==> config.mk <==
export PLATFORM = asap7
export DESIGN_NAME = puf_eval_ctrl
export DESIGN_NICKNAME = d
export VERILOG_FILES = /design/src/rtl/puf_ctrl_pkg.sv /design/src/rtl/puf_resp_sync.sv /design/src/rtl/puf_eval_ctrl.sv
export SDC_FILE = /design/constraint.sdc
export NUM_CORES = 1
export LEC_CHECK = 0
export BUFFER_PORTS_ARGS = -buffer_cell BUFx4_ASAP7_75t_R
export CAP_MARGIN = 10
export CORE_UTILIZATION = 53
export CORNER = BC
export DETAILED_ROUTE_END_ITERATION = 10
export HOLD_SLACK_MARGIN = 8.0
export PLACE_DENSITY = 0.78
export SLEW_MARGIN = 10
export SYNTH_ARGS = -nofsm -noshare
export SYNTH_HDL_FRONTEND = slang
export SYNTH_SLANG_ARGS = --single-unit
==> constraint.sdc <==
# times in ps, capacitances in fF
create_clock -name iclk -period 250 [get_ports iclk]
set_input_delay 50 -clock iclk [delete_from_list [all_inputs] [get_ports iclk]]
set_output_delay 50 -clock iclk [all_outputs]
set_load 1 [all_outputs]
==> src/rtl/puf_ctrl_pkg.sv <==
// Shared types and default sizing for the arbiter PUF evaluation sequencer.
package puf_ctrl_pkg;

    localparam int CHAL_W_DEF     = 32;
    localparam int NUM_EVAL_DEF   = 32;
    localparam int SETTLE_CYC_DEF = 4;
    localparam int PULSE_CYC_DEF  = 2;
    localparam int SAMPLE_CYC_DEF = 3;

    typedef enum logic [2:0] {
        IDLE,
        SETTLE,
        PULSE_HI,
        PULSE_LO,
        DONE
    } puf_state_e;

    function automatic int max3(input int a, input int b, input int c);
        int m;
        m = (a > b) ? a : b;
        return (m > c) ? m : c;
    endfunction

endpackage

==> src/rtl/puf_resp_sync.sv <==
// Two-flop synchronizer for the raw PUF response.
module puf_resp_sync (
    input  logic iclk,
    input  logic irst_n,
    input  logic iasync,
    output logic osync
);

    logic meta;

    always_ff @(posedge iclk or negedge irst_n) begin
        if (!irst_n) begin
            meta  <= 1'b0;
            osync <= 1'b0;
        end else begin
            meta  <= iasync;
            osync <= meta;
        end
    end

endmodule

==> src/rtl/puf_eval_ctrl.sv <==
// Holds one challenge on the PUF, fires NUM_EVAL pulses and
// collects the synchronized response after each one.
module puf_eval_ctrl
    import puf_ctrl_pkg::*;
#(
    parameter int CHAL_W     = CHAL_W_DEF,
    parameter int NUM_EVAL   = NUM_EVAL_DEF,
    parameter int SETTLE_CYC = SETTLE_CYC_DEF,
    parameter int PULSE_CYC  = PULSE_CYC_DEF,
    parameter int SAMPLE_CYC = SAMPLE_CYC_DEF
) (
    input  logic                            iclk,
    input  logic                            irst_n,
    input  logic                            ichal_valid,
    output logic                            ichal_ready,
    input  logic [CHAL_W-1:0]               ichallenge,
    input  logic                            iabort,
    output logic [CHAL_W-1:0]               opuf_challenge,
    output logic                            opuf_pulse,
    input  logic                            ipuf_response,
    output logic                            oresult_valid,
    input  logic                            iresult_ready,
    output logic [NUM_EVAL-1:0]             oresp_vec,
    output logic [$clog2(NUM_EVAL+1)-1:0]   oones_cnt,
    output logic                            oresp_bit,
    output logic                            ostable
);

    localparam int CNT_W = $clog2(NUM_EVAL + 1);
    localparam int IDX_W = (NUM_EVAL > 1) ? $clog2(NUM_EVAL) : 1;
    localparam int CYC_W =
        $clog2(max3(SETTLE_CYC, PULSE_CYC, SAMPLE_CYC) + 1);

    localparam logic [CYC_W-1:0] SETTLE_LD = CYC_W'(SETTLE_CYC - 1);
    localparam logic [CYC_W-1:0] PULSE_LD  = CYC_W'(PULSE_CYC - 1);
    localparam logic [CYC_W-1:0] SAMPLE_LD = CYC_W'(SAMPLE_CYC - 1);
    localparam logic [IDX_W-1:0] LAST_IDX  = IDX_W'(NUM_EVAL - 1);

    puf_state_e       state;
    logic [CYC_W-1:0] cyc;
    logic [IDX_W-1:0] eval_idx;
    logic             resp_sync;
    logic             cyc_done;
    logic             abort_now;

    puf_resp_sync u_sync (
        .iclk   (iclk),
        .irst_n (irst_n),
        .iasync (ipuf_response),
        .osync  (resp_sync)
    );

    assign cyc_done    = (cyc == '0);
    assign ichal_ready = (state == IDLE);
    assign abort_now   = iabort &&
                         (state inside {SETTLE, PULSE_HI, PULSE_LO});

    // Consumers qualify these with oresult_valid.
    assign oresp_bit = (oones_cnt > CNT_W'(NUM_EVAL / 2));
    assign ostable   = (oones_cnt == '0) ||
                       (oones_cnt == CNT_W'(NUM_EVAL));

    always_ff @(posedge iclk or negedge irst_n) begin
        if (!irst_n) begin
            state          <= IDLE;
            cyc            <= '0;
            eval_idx       <= '0;
            opuf_challenge <= '0;
            opuf_pulse     <= 1'b0;
            oresult_valid  <= 1'b0;
            oresp_vec      <= '0;
            oones_cnt      <= '0;
        end else if (abort_now) begin
            // Partial results stay visible until the next accept.
            state      <= IDLE;
            opuf_pulse <= 1'b0;
            cyc        <= '0;
        end else begin
            unique case (state)
                IDLE: begin
                    if (ichal_valid) begin
                        opuf_challenge <= ichallenge;
                        eval_idx       <= '0;
                        oresp_vec      <= '0;
                        oones_cnt      <= '0;
                        cyc            <= SETTLE_LD;
                        state          <= SETTLE;
                    end
                end
                SETTLE: begin
                    if (cyc_done) begin
                        opuf_pulse <= 1'b1;
                        cyc        <= PULSE_LD;
                        state      <= PULSE_HI;
                    end else begin
                        cyc <= cyc - CYC_W'(1);
                    end
                end
                PULSE_HI: begin
                    if (cyc_done) begin
                        opuf_pulse <= 1'b0;
                        cyc        <= SAMPLE_LD;
                        state      <= PULSE_LO;
                    end else begin
                        cyc <= cyc - CYC_W'(1);
                    end
                end
                PULSE_LO: begin
                    if (cyc_done) begin
                        oresp_vec[eval_idx] <= resp_sync;
                        oones_cnt <= oones_cnt + CNT_W'(resp_sync);
                        if (eval_idx == LAST_IDX) begin
                            oresult_valid <= 1'b1;
                            cyc           <= '0;
                            state         <= DONE;
                        end else begin
                            eval_idx   <= eval_idx + IDX_W'(1);
                            opuf_pulse <= 1'b1;
                            cyc        <= PULSE_LD;
                            state      <= PULSE_HI;
                        end
                    end else begin
                        cyc <= cyc - CYC_W'(1);
                    end
                end
                DONE: begin
                    if (iresult_ready) begin
                        oresult_valid <= 1'b0;
                        cyc           <= '0;
                        state         <= IDLE;
                    end
                end
                default: begin
                    state <= IDLE;
                end
            endcase
        end
    end

endmodule
==> summary.md, run 1 <==
| Metric | Value |
|---|---|
| Setup Crit Path Kind | `reg -> reg` |
| Routed WL per cell | `approximately 1.8 um` |
| Critical Path End Type | `flip-flop` |
| Reg area | `32.2 um^2` |
| Crit path DAT | `272 ps` |
| Worst Clk Skew | `around 3.4 ps` |
| Post-Syn Area | `~65 um^2` |
| Power density over cell area | `about 22000 mW/mm^2` |
| M2 Wirelength | `472 um` |
| Final Cycle Share | `a little over nine tenths` |
| Fin. max-slew vios | `0` |
| Tmin final | `239 ps` |
| GP Congestion | `roughly 0.54` |
| Vias per cell | `approximately 6.5` |
| CORE AREA | `119 um^2` |
| Post-layout util | `a little over two thirds` |
| Total Routing Usage GR | `9.91%` |
| Detailed-router iteration count before antenna repair | `4` |
| Synth Register Bits | `85` |
| Remaining antenna violation count | `0` |
| Nets | `700` |
| Clk root buf | `BUFx4` |
| Die footprint | `171 um^2` |
| Maxcap violations | `0` |
| Inst Count DP | `730` |
| Worst-Skew Late Latency | `about 47 ps` |
| Clock buffer count from CTS | `9` |
| Worst Max-Slew Pin Slew | `between 150 and 200 ps` |
| Fin Setup TNS | `0 ps` |
| PortBufs | `112` |
| Critical Path Fanout Max | `19` |
| Mapped Cells | `471` |
| M3 Routed Length | `~700 um` |
| N_diodes | `0` |
| Required time worst endpoint | `~280 ps` |
| RSZ-0062 raised after global routing | `no` |
| Synth Warn # | `1` |
| Mean Syn Cell Area | `0.138 um^2` |
| Post-CTS Hold Fix Bufs | `1` |
| Pin count of the biggest net entering global routing | `86` |
| Final hold slack | `about 16 ps` |
| Placed cell area | `around 81 um^2` |
| Vias in the first global route | `about 4500` |
| Clock input transition at the sequential cells of the worst setup and hold paths | `approximately 19 ps` |
| Via count | `about 5000` |
| Slew headroom | `~48%` |
| Share of layout cells above drive strength 1 | `a little over a third` |
| Final setup fails | `0` |
| Total power | `roughly 1.8 mW` |
| Die width | `between 10 and 15 um` |
| Design area | `about 83 um^2` |
| Dpl ws | `between 15 and 20 ps` |
| Drc violations | `0` |
| CTS tree | `done` |
| Distinct cells, synth | `36` |
| Status | `finished, final reports clean` |
| Post-synthesis sequential area ratio | `between 40% and 50%` |
| Die Ht | `between 10 and 15 um` |
| M4 wire length | `~140 um` |
| CTS Buffer Depth | `2` |
| Initial Utilization | `54.7%` |
| # fillers | `~650` |
| Cell leakage power | `about 43 nW` |
| Post-CTS sizing | `0` |
| Final HPWL DP | `around 1000 um` |
| First-pass GRT wire length | `about 2.2 mm` |
| Fmax | `4190 MHz` |
| Maximum VDD drop | `between 10 and 15 mV` |
| Final count of hold timing violations | `0` |
| Initial DRC count | `130` |
| GR Overflow Total | `0` |
| Startpoint Class | `flip-flop` |
| Row Count | `40` |
| H-tree depth | `3` |
| Sink Count | `85` |
| Area of the multi-input gates | `26.4 um^2` |
| Fin worst setup slack | `~11 ps` |
| P&R area growth vs syn | `27.9%` |
| IO Pins | `between 100 and 150` |
| Setup Buffers After CTS | `0` |
| HP Class | `in -> reg` |
| Post-Layout Cell Count | `747` |
| Post-Route WL | `1.36 mm` |
state kept, by name (all words and copies together) (netlist names):
name,cells
state,3
oresp_vec,32
opuf_challenge,32
eval_idx,5
opuf_pulse,1
u_sync.meta,1
u_sync.osync,1
cyc,3
oones_cnt,6
oresult_valid,1
routing by layer:
| metal | track usage, % | vias to the layer above | share of wire (%) |
|---|---|---|---|
| M1 | - | 1821 | - |
| M4 | 2.61 | 84 | 11 |
| M7 | 0 | - | 0 |
| M5 | 3.11 | 0 | 4.4 |
| M6 | 0 | 0 | 0 |
| M2 | 22.3 | 2652 | 35 |
| M3 | 20.6 | 326 | 50 |
where the power goes:
| group | leakage [nW] | internal [mW] | total, mW | switching [mW] |
|---|---|---|---|---|
| Clock | 1.53 | 0.176 | 0.348 | 0.172 |
| Combinational | 32.5 | 0.446 | 0.876 | 0.430 |
| Sequential | 9.06 | 0.554 | 0.611 | 0.0570 |
| Total | 43.1 | 1.18 | 1.84 | 0.659 |
worst max-delay path, stage by stage, from the launching register on:
cell,delay (ps)
DFFASRHQNx1,65
AND2x2,38
OR2x2,41
NAND2x1,38
OA211x2,27
AO21x1,12
Yosys cell counts, drive strengths merged:
cell       instances  area [um^2]
AO32               7        0.816
AND3              22         2.04
OR4                4        0.408
AOI21              2        0.233
OAI22              5        0.729
XNOR2              4        0.656
NAND2             14         1.34
INV               90         3.94
BUF               29         2.42
NOR2              16         1.40
OAI21              5        0.583
AO31               1        0.233
AND5               1        0.117
AO211              1        0.233
AND4               7        0.729
OR5                1        0.117
OA21               6        0.612
AO21              63         5.51
DFFASRHQN         85         32.2
TIEHI              1       0.0437
NOR3               4        0.642
NAND3              2        0.321
OR2               11        0.962
AND2              52         4.61
AOI211             2        0.350
OR3               14         1.24
OA211             22         2.57
path summary, 6_finish.rpt:
kind | start | endpoint | slack (ps) | cells after the start
worst max register to register | state[0] | oresp_vec[19] | 11 | 5
min in group asynchronous | irst_n | oresp_vec[1] | 27 | 1
worst min register to register | u_sync.meta | u_sync.osync | 31 | 1
max in group asynchronous | irst_n | opuf_challenge[22] | 180 | 1
worst max-delay path | state[0] | oresp_vec[19] | 11 | 5
worst min-delay path | ipuf_response | u_sync.meta | 16 | 2
layout make-up:
class                           count  area share (%)
Clock buffer                       14            2.10
Tie cell                           85            4.47
Tap cell                           80            2.80
Sequential cell                    85            38.7
Inverter                           90            4.73
Timing Repair Buffer              125            15.2
Multi-Input combinational cell    266            31.8
Clock inverter                      2           0.193
cells by family after synthesis:
group / after synthesis / share of synthesized area, %
AO/OA/AOI/OAI: 114 / 18.2
XOR/XNOR: 4 / 1.01
buffers and inverters: 119 / 9.77
flip-flops: 85 / 49.5
other: 1 / 0.0672
AND/OR/NAND/NOR: 148 / 21.4
placed cells by master (no fill, tap or decap), types with 3 or more instances in the layout:
master | netlist | final
BUFx8 | 0 | 3
NOR3x1 | 4 | 4
AO21x1 | 63 | 63
BUFx3 | 2 | 10
AND4x1 | 6 | 6
AND3x1 | 21 | 21
XNOR2x2 | 3 | 3
BUFx4 | 0 | 121
OA211x2 | 22 | 22
AO32x1 | 7 | 7
INVx1 | 90 | 90
OAI22x1 | 5 | 5
DFFASRHQNx1 | 85 | 85
OR3x1 | 13 | 13
OR2x2 | 11 | 11
OAI21x1 | 5 | 5
NAND2x1 | 12 | 12
NOR2x1 | 16 | 16
TIEHIx1 | 1 | 85
OR4x1 | 4 | 4
AND2x2 | 51 | 51
OA21x2 | 6 | 6
No activity file was read; power rests on OpenSTA's default activity.
==> run 2, diff against run 1 <==
--- a/config.mk
+++ b/config.mk
@@ -11,7 +11,7 @@
 export CORNER = BC
 export DETAILED_ROUTE_END_ITERATION = 10
 export HOLD_SLACK_MARGIN = 8.0
-export PLACE_DENSITY = 0.78
+export PLACE_DENSITY_LB_ADDON = 0.15
 export SLEW_MARGIN = 10
 export SYNTH_ARGS = -nofsm -noshare
 export SYNTH_HDL_FRONTEND = slang
==> run 2 against run 1 <==
- maximum frequency grew 0.84%
- count of clock-buffer cells in the layout increased by 1
- sequential power about the same
- combinational power is essentially flat
- sequential share of layout area fell by 0.11 points
- cell area is 0.28% higher
- via count shrank 0.25%
- critical path type unchanged
- largest cell class unchanged
- largest power group unchanged
- highest routed layer unchanged
==> summary.md, run 2 (synthesis results as in run 1) <==
| Metric | Value |
|---|---|
| Post-Route WL | `1.35 mm (was 1.36 mm)` |
| Maximum VDD drop | `13.1 mV (was 12.1 mV)` |
| Total Routing Usage GR | `9.82% (was 9.91%)` |
| GP Congestion | `0.532 (was 0.538)` |
| Design area | `83.5 um^2 (was 83.2 um^2)` |
| Nets | `702 (was 700)` |
| Status | `finished, final reports clean (unchanged)` |
| R2R setup slack | `13 ps (was 11 ps)` |
| Final hold slack | `17.4 ps (was 16.2 ps)` |
| Die Ht | `13.1 um (unchanged)` |
| Share of layout cells above drive strength 1 | `36.5% (was 36.3%)` |
| Worst-Skew Late Latency | `47 ps (about the same)` |
| Tmin final | `237 ps (was 239 ps)` |
| Crit Reg-Reg Startpoint | `state[1] (was state[0])` |
| Drc violations | `0 (unchanged)` |
| Final HPWL DP | `986 um (was 998 um)` |
| Launch point of the critical path | `state[1] (was state[0])` |
| Dpl ws | `19.6 ps (was 18.1 ps)` |
| CORE AREA | `119 um^2 (unchanged)` |
| Slowest CP cell | `DFFASRHQNx1 (unchanged)` |
| Sink Count | `85 (unchanged)` |
| R2r worst-path depth | `5 (unchanged)` |
| Fin. max-slew vios | `0 (unchanged)` |
| Initial Utilization | `54.7% (unchanged)` |
| Critical Path Fanout Max | `12 (was 19)` |
| PortBufs | `112 (unchanged)` |
| Cell leakage power | `43.3 nW (was 43.1 nW)` |
| Post-CTS sizing | `0 (unchanged)` |
| Clock buffer count from CTS | `9 (unchanged)` |
| Critical path cell sequence | `AND2x2, NOR2x1, OR4x1, OA211x2, AO21x1 (was AND2x2, OR2x2, NAND2x1, OA211x2, AO21x1)` |
| Vias per cell | `6.50 (was 6.54)` |
| Critical Path End Type | `flip-flop (unchanged)` |
| Routed WL per cell | `1.80 um (was 1.82 um)` |
| Die width | `13.1 um (unchanged)` |
| Setup Crit Path Kind | `reg -> reg (unchanged)` |
| Final count of hold timing violations | `0 (unchanged)` |
| Fin Setup TNS | `0 ps (unchanged)` |
| Die footprint | `171 um^2 (unchanged)` |
| Fmax | `4220 MHz (was 4190 MHz)` |
| Clk root buf | `BUFx4 (unchanged)` |
| Final Cycle Share | `94.8% (was 95.6%)` |
| Maxcap violations | `0 (unchanged)` |
| HP Class | `in -> reg (unchanged)` |
| Worst Max-Slew Pin Slew | `185 ps (was 165 ps)` |
| N_diodes | `0 (unchanged)` |
| IO Pins | `113 (unchanged)` |
| First-pass GRT wire length | `2.18 mm (was 2.19 mm)` |
| CTS Buffer Depth | `2 (unchanged)` |
| Row Count | `40 (unchanged)` |
| Most frequent cells in the layout | `BUFx4 (121), INVx1 (90), DFFASRHQNx1 (85), TIEHIx1 (85), AO21x1 (63) (unchanged)` |
| Pin count of the biggest net entering global routing | `86 (unchanged)` |
| Via count | `4871 (was 4883)` |
| Reg-to-reg endpoint | `oresp_vec[20] (was oresp_vec[19])` |
| Initial DRC count | `89 (was 130)` |
| Vias in the first global route | `4603 (was 4514)` |
| Commonest non-fill, non-tap cell in the layout | `BUFx4 (unchanged)` |
| GR Overflow Total | `0 (unchanged)` |
| Crit path DAT | `280 ps (was 272 ps)` |
| P&R area growth vs syn | `28.3% (was 27.9%)` |
| Worst Clk Skew | `3.20 ps (was 3.41 ps)` |
| Power density over cell area | `22300 mW/mm^2 (was 22000 mW/mm^2)` |
| Required time worst endpoint | `293 ps (was 283 ps)` |
| Fin worst setup slack | `13.1 ps (was 11.1 ps)` |
| Top Registers | `opuf_challenge: 32 flops, oresp_vec: 32 flops, oones_cnt: 6 flops (unchanged)` |
| Post-layout util | `70.2% (was 70.0%)` |
| Detailed-router iteration count before antenna repair | `3 (was 4)` |
| CP max stage delay | `64 ps (was 65 ps)` |
| Placed cell area | `81.3 um^2 (about the same)` |
| Remaining antenna violation count | `0 (unchanged)` |
| Startpoint Class | `flip-flop (unchanged)` |
| CTS tree | `done (unchanged)` |
| Clock input transition at the sequential cells of the worst setup and hold paths | `18 ps (was 19 ps)` |
| Final setup fails | `0 (unchanged)` |
| RSZ-0062 raised after global routing | `no (unchanged)` |
| Slew headroom | `42.2% (was 48.4%)` |
| Worst Setup EP | `oresp_vec[20] (was oresp_vec[19])` |
| H-tree depth | `3 (unchanged)` |
run 2: cell count changes in the layout (fill, tap and decap cells not counted):
cell,before,now
BUFx12,1,4
BUFx2,2,3
BUFx3,10,14
BUFx6f,2,0
BUFx8,3,0
INVx3,1,0
run 2: layout make-up:
type                    instances  area (um^2)
clock buffers                  15         2.00
clock inverters                 1       0.0875
fillers                       673         35.5
inverters                      90         3.94
multi-input cells             266         26.4
flip-flops and latches         85         32.2
well taps                      80         2.33
tie cells                      85         3.72
repair buffers                127         12.7
run 2: timing repair:
item	in CTS	in global routing
hold buffers	1	0
setup endpoints to repair	0	0
setup buffers	0	0
hold endpoints to repair	1	0
run 2: worst min path at each step:
stage / start / to / slack (ps) / depth (start not counted)
floorplan: u_sync.meta / u_sync.osync / 31 / 1
global placement: u_sync.meta / u_sync.osync / 31 / 1
detailed placement: u_sync.meta / u_sync.osync / 32 / 1
CTS: ipuf_response / u_sync.meta / 16 / 2
global route: ipuf_response / u_sync.meta / 14 / 2
finish: ipuf_response / u_sync.meta / 17 / 2
run 2: metrics by stage:
step                      power [mW]  instances
after floorplan                 1.24        555
after global placement          1.49        732
after detailed placement        1.50        732
after CTS                       1.87        749
after global routing            1.93        749
final                           1.86        749
run 2: power breakdown:
group	internal, mW	switching (mW)
combinational	0.446	0.431
sequential	0.554	0.0582
clock	0.206	0.169
total	1.21	0.658
run 2: worst max-delay path: cells and delay by family (launching register included):
| kind | cells | cell delay, ps |
|---|---|---|
| flip-flops | 1 | 64 |
| AND/OR/NAND/NOR | 3 | 118 |
| AO/OA/AOI/OAI | 2 | 48 |
run 2: layer usage:
| metal | wire, um | part of all wire, % | vias to the layer above | track usage (%) |
|---|---|---|---|---|
| M1 | - | - | 1825 | - |
| M2 | 466 | 35 | 2604 | 22.9 |
| M3 | 646 | 48 | 383 | 19.6 |
| M4 | 184 | 14 | 59 | 2.68 |
| M5 | 51 | 3.8 | 0 | 3.18 |
| M6 | 0 | 0 | 0 | 0 |
| M7 | 0 | 0 | - | 0 |
==> run 3, diff against run 2 <==
--- a/config.mk
+++ b/config.mk
@@ -7,7 +7,7 @@
 export LEC_CHECK = 0
 export BUFFER_PORTS_ARGS = -buffer_cell BUFx4_ASAP7_75t_R
 export CAP_MARGIN = 10
-export CORE_UTILIZATION = 53
+export CORE_UTILIZATION = 40
 export CORNER = BC
 export DETAILED_ROUTE_END_ITERATION = 10
 export HOLD_SLACK_MARGIN = 8.0
==> constraint.sdc (replaced) <==
# times in ps, capacitances in fF
create_clock -name iclk -period 242 [get_ports iclk]
set_input_delay 48.4 -clock iclk [delete_from_list [all_inputs] [get_ports iclk]]
set_output_delay 48.4 -clock iclk [all_outputs]
set_load 1 [all_outputs]
==> run 3 against run 2 <==
- critical path depth unchanged
- die area increased by 27%
- register-to-register slack gained 3 ps
- maximum frequency rose by 4.8%
- total power rose by 4.9%
- worst setup slack improved by 2.8 ps
- routed wire length is 3.2% higher
- via count down 0.80%
- combinational power is 4.1% higher
- first-iteration DRC count grew 29%
- worst hold slack lost 3.1 ps
- utilization decreased by 17 points
- critical path type unchanged
- critical endpoint is now oresp_vec[16]
- largest power group unchanged
==> summary.md, run 3 (synthesis results as in run 1) <==
| Metric | Value |
|---|---|
| PortBufs | `112 (unchanged)` |
| Post-CTS Hold Fix Bufs | `1 (unchanged)` |
| Remaining antenna violation count | `0 (unchanged)` |
| Tmin final | `226 ps (was 237 ps)` |
| Status | `finished, final reports clean (unchanged)` |
| Post-Route WL | `1.39 mm (was 1.35 mm)` |
| Startpoint Class | `flip-flop (unchanged)` |
| Slew headroom | `43.0% (was 42.2%)` |
| Fmax | `4420 MHz (was 4220 MHz)` |
| Final Cycle Share | `93.4% (was 94.8%)` |
| Setup Crit Path Kind | `reg -> reg (unchanged)` |
| Critical path buffers and inverters | `0 (unchanged)` |
| Post-Layout Cell Count | `764 (was 749)` |
| Final hold slack | `14.2 ps (was 17.4 ps)` |
| IO Pins | `113 (unchanged)` |
| Total power | `1.95 mW (was 1.86 mW)` |
| Crit path DAT | `261 ps (was 280 ps)` |
| Initial DRC count | `115 (was 89)` |
| M4 wire length | `142 um (was 184 um)` |
| RSZ-0062 raised after global routing | `no (unchanged)` |
| Design area | `84.2 um^2 (was 83.5 um^2)` |
| Most frequent cells in the layout | `BUFx4 (121), INVx1 (90), DFFASRHQNx1 (85), TIEHIx1 (85), AO21x1 (63) (unchanged)` |
| Critical Path Fanout Max | `13 (was 12)` |
| Die footprint | `218 um^2 (was 171 um^2)` |
| Commonest non-fill, non-tap cell in the layout | `BUFx4 (unchanged)` |
| Final count of hold timing violations | `0 (unchanged)` |
| Cell leakage power | `43.7 nW (was 43.3 nW)` |
| Pin count of the biggest net entering global routing | `86 (unchanged)` |
| Maxcap violations | `0 (unchanged)` |
| Vias in the first global route | `4414 (was 4603)` |
| First-pass GRT wire length | `2.21 mm (was 2.18 mm)` |
| Critical Path End Type | `flip-flop (unchanged)` |
| Initial Utilization | `41.3% (was 54.7%)` |
| Critical path cell sequence | `AND2x2, OR2x2, NAND2x1, OA211x2, AO21x1 (was AND2x2, NOR2x1, OR4x1, OA211x2, AO21x1)` |
| M3 Routed Length | `653 um (was 646 um)` |
| Die Ht | `14.8 um (was 13.1 um)` |
| Slowest CP cell | `DFFASRHQNx1 (unchanged)` |
| Power density over cell area | `23200 mW/mm^2 (was 22300 mW/mm^2)` |
| Via count | `4832 (was 4871)` |
| Worst Clk Skew | `3.30 ps (was 3.20 ps)` |
| N_diodes | `0 (unchanged)` |
| Row Count | `46 (was 40)` |
| Final setup fails | `0 (unchanged)` |
| M2 Wirelength | `545 um (was 466 um)` |
| Clock buffer count from CTS | `9 (unchanged)` |
| CORE AREA | `158 um^2 (was 119 um^2)` |
| Final HPWL DP | `1.02 mm (was 986 um)` |
| P&R area growth vs syn | `29.4% (was 28.3%)` |
| Sink Count | `85 (unchanged)` |
| Die width | `14.8 um (was 13.1 um)` |
| GR Overflow Total | `0 (unchanged)` |
| Top Registers | `opuf_challenge: 32 flops, oresp_vec: 32 flops, oones_cnt: 6 flops (unchanged)` |
| CP max stage delay | `64 ps (about the same)` |
| Worst Max-Slew Pin Slew | `182 ps (was 185 ps)` |
| Worst-Skew Late Latency | `48 ps (was 47 ps)` |
| Nets | `705 (was 702)` |
| HP Class | `in -> reg (unchanged)` |
| CTS Buffer Depth | `2 (unchanged)` |
| Max layer used | `M5 (unchanged)` |
| GP Congestion | `0.551 (was 0.532)` |
| Maximum VDD drop | `5.74 mV (was 13.1 mV)` |
| Vias per cell | `6.32 (was 6.50)` |
| Cell family with the largest share of critical-path delay | `simple AND/OR/NAND/NOR gates (unchanged)` |
| Required time worst endpoint | `277 ps (was 293 ps)` |
| Drc violations | `0 (unchanged)` |
| Clk root buf | `BUFx4 (unchanged)` |
| Fin Setup TNS | `0 ps (unchanged)` |
| Placed cell area | `81.9 um^2 (was 81.3 um^2)` |
| Inst Count DP | `747 (was 732)` |
| Clock input transition at the sequential cells of the worst setup and hold paths | `19 ps (was 18 ps)` |
| Share of layout cells above drive strength 1 | `36.8% (was 36.5%)` |
| Total Routing Usage GR | `7.98% (was 9.82%)` |
| CTS tree | `done (unchanged)` |
| H-tree depth | `3 (unchanged)` |
| Routed WL per cell | `1.82 um (was 1.80 um)` |
| Fin. max-slew vios | `0 (unchanged)` |
| Detailed-router iteration count before antenna repair | `3 (unchanged)` |
| Setup Buffers After CTS | `0 (unchanged)` |
| Post-CTS sizing | `0 (unchanged)` |
-- run 3: routing by layer --
| metal | track usage, % | vias up |
|---|---|---|
| M7 | 0 | - |
| M6 | 0 | 0 |
| M5 | 2.37 | 0 |
| M4 | 2.67 | 66 |
| M3 | 15.2 | 312 |
| M2 | 18.9 | 2623 |
| M1 | - | 1831 |
-- run 3: final timing paths --
path / start / end / slack [ps] / cells after the start
worst max-delay path: state[0] / oresp_vec[16] / 16 / 5
min in group asynchronous: irst_n / opuf_challenge[4] / 18 / 1
worst min-delay path: ipuf_response / u_sync.meta / 14 / 2
worst max register to register: state[0] / oresp_vec[16] / 16 / 5
worst min register to register: u_sync.meta / u_sync.osync / 32 / 1
max in group asynchronous: irst_n / oresp_vec[31] / 172 / 1
-- run 3: worst reg2reg max path, stage delays in order, from the launching register on --
cell and delay [ps]:
DFFASRHQNx1 64, AND2x2 39, OR2x2 36, NAND2x1 35
OA211x2 27, AO21x1 12
-- run 3: area by class of cell --
cell class	instances	area, um^2
clock buffers	15	2.14
clock inverters	1	0.0729
fillers	863	73.4
inverters	90	3.94
multi-input cells	266	26.4
flip-flops and latches	85	32.2
well taps	92	2.68
tie cells	85	3.72
repair buffers	130	13.0
-- run 3: metrics by stage --
stage | setup slack, ps | util, %
floorplan | 25.9 | -
global placement | 24.1 | 52.0
detailed placement | 21.5 | 52.0
CTS | 17.9 | 53.4
global route | 8.18 | 53.4
finish | 15.9 | 53.4
-- run 3: power breakdown --
group          internal, mW  leakage, nW  switching (mW)
combinational         0.470         32.8           0.442
clock                 0.229         1.88           0.178
sequential            0.573         9.06          0.0625
total                  1.27         43.7           0.683
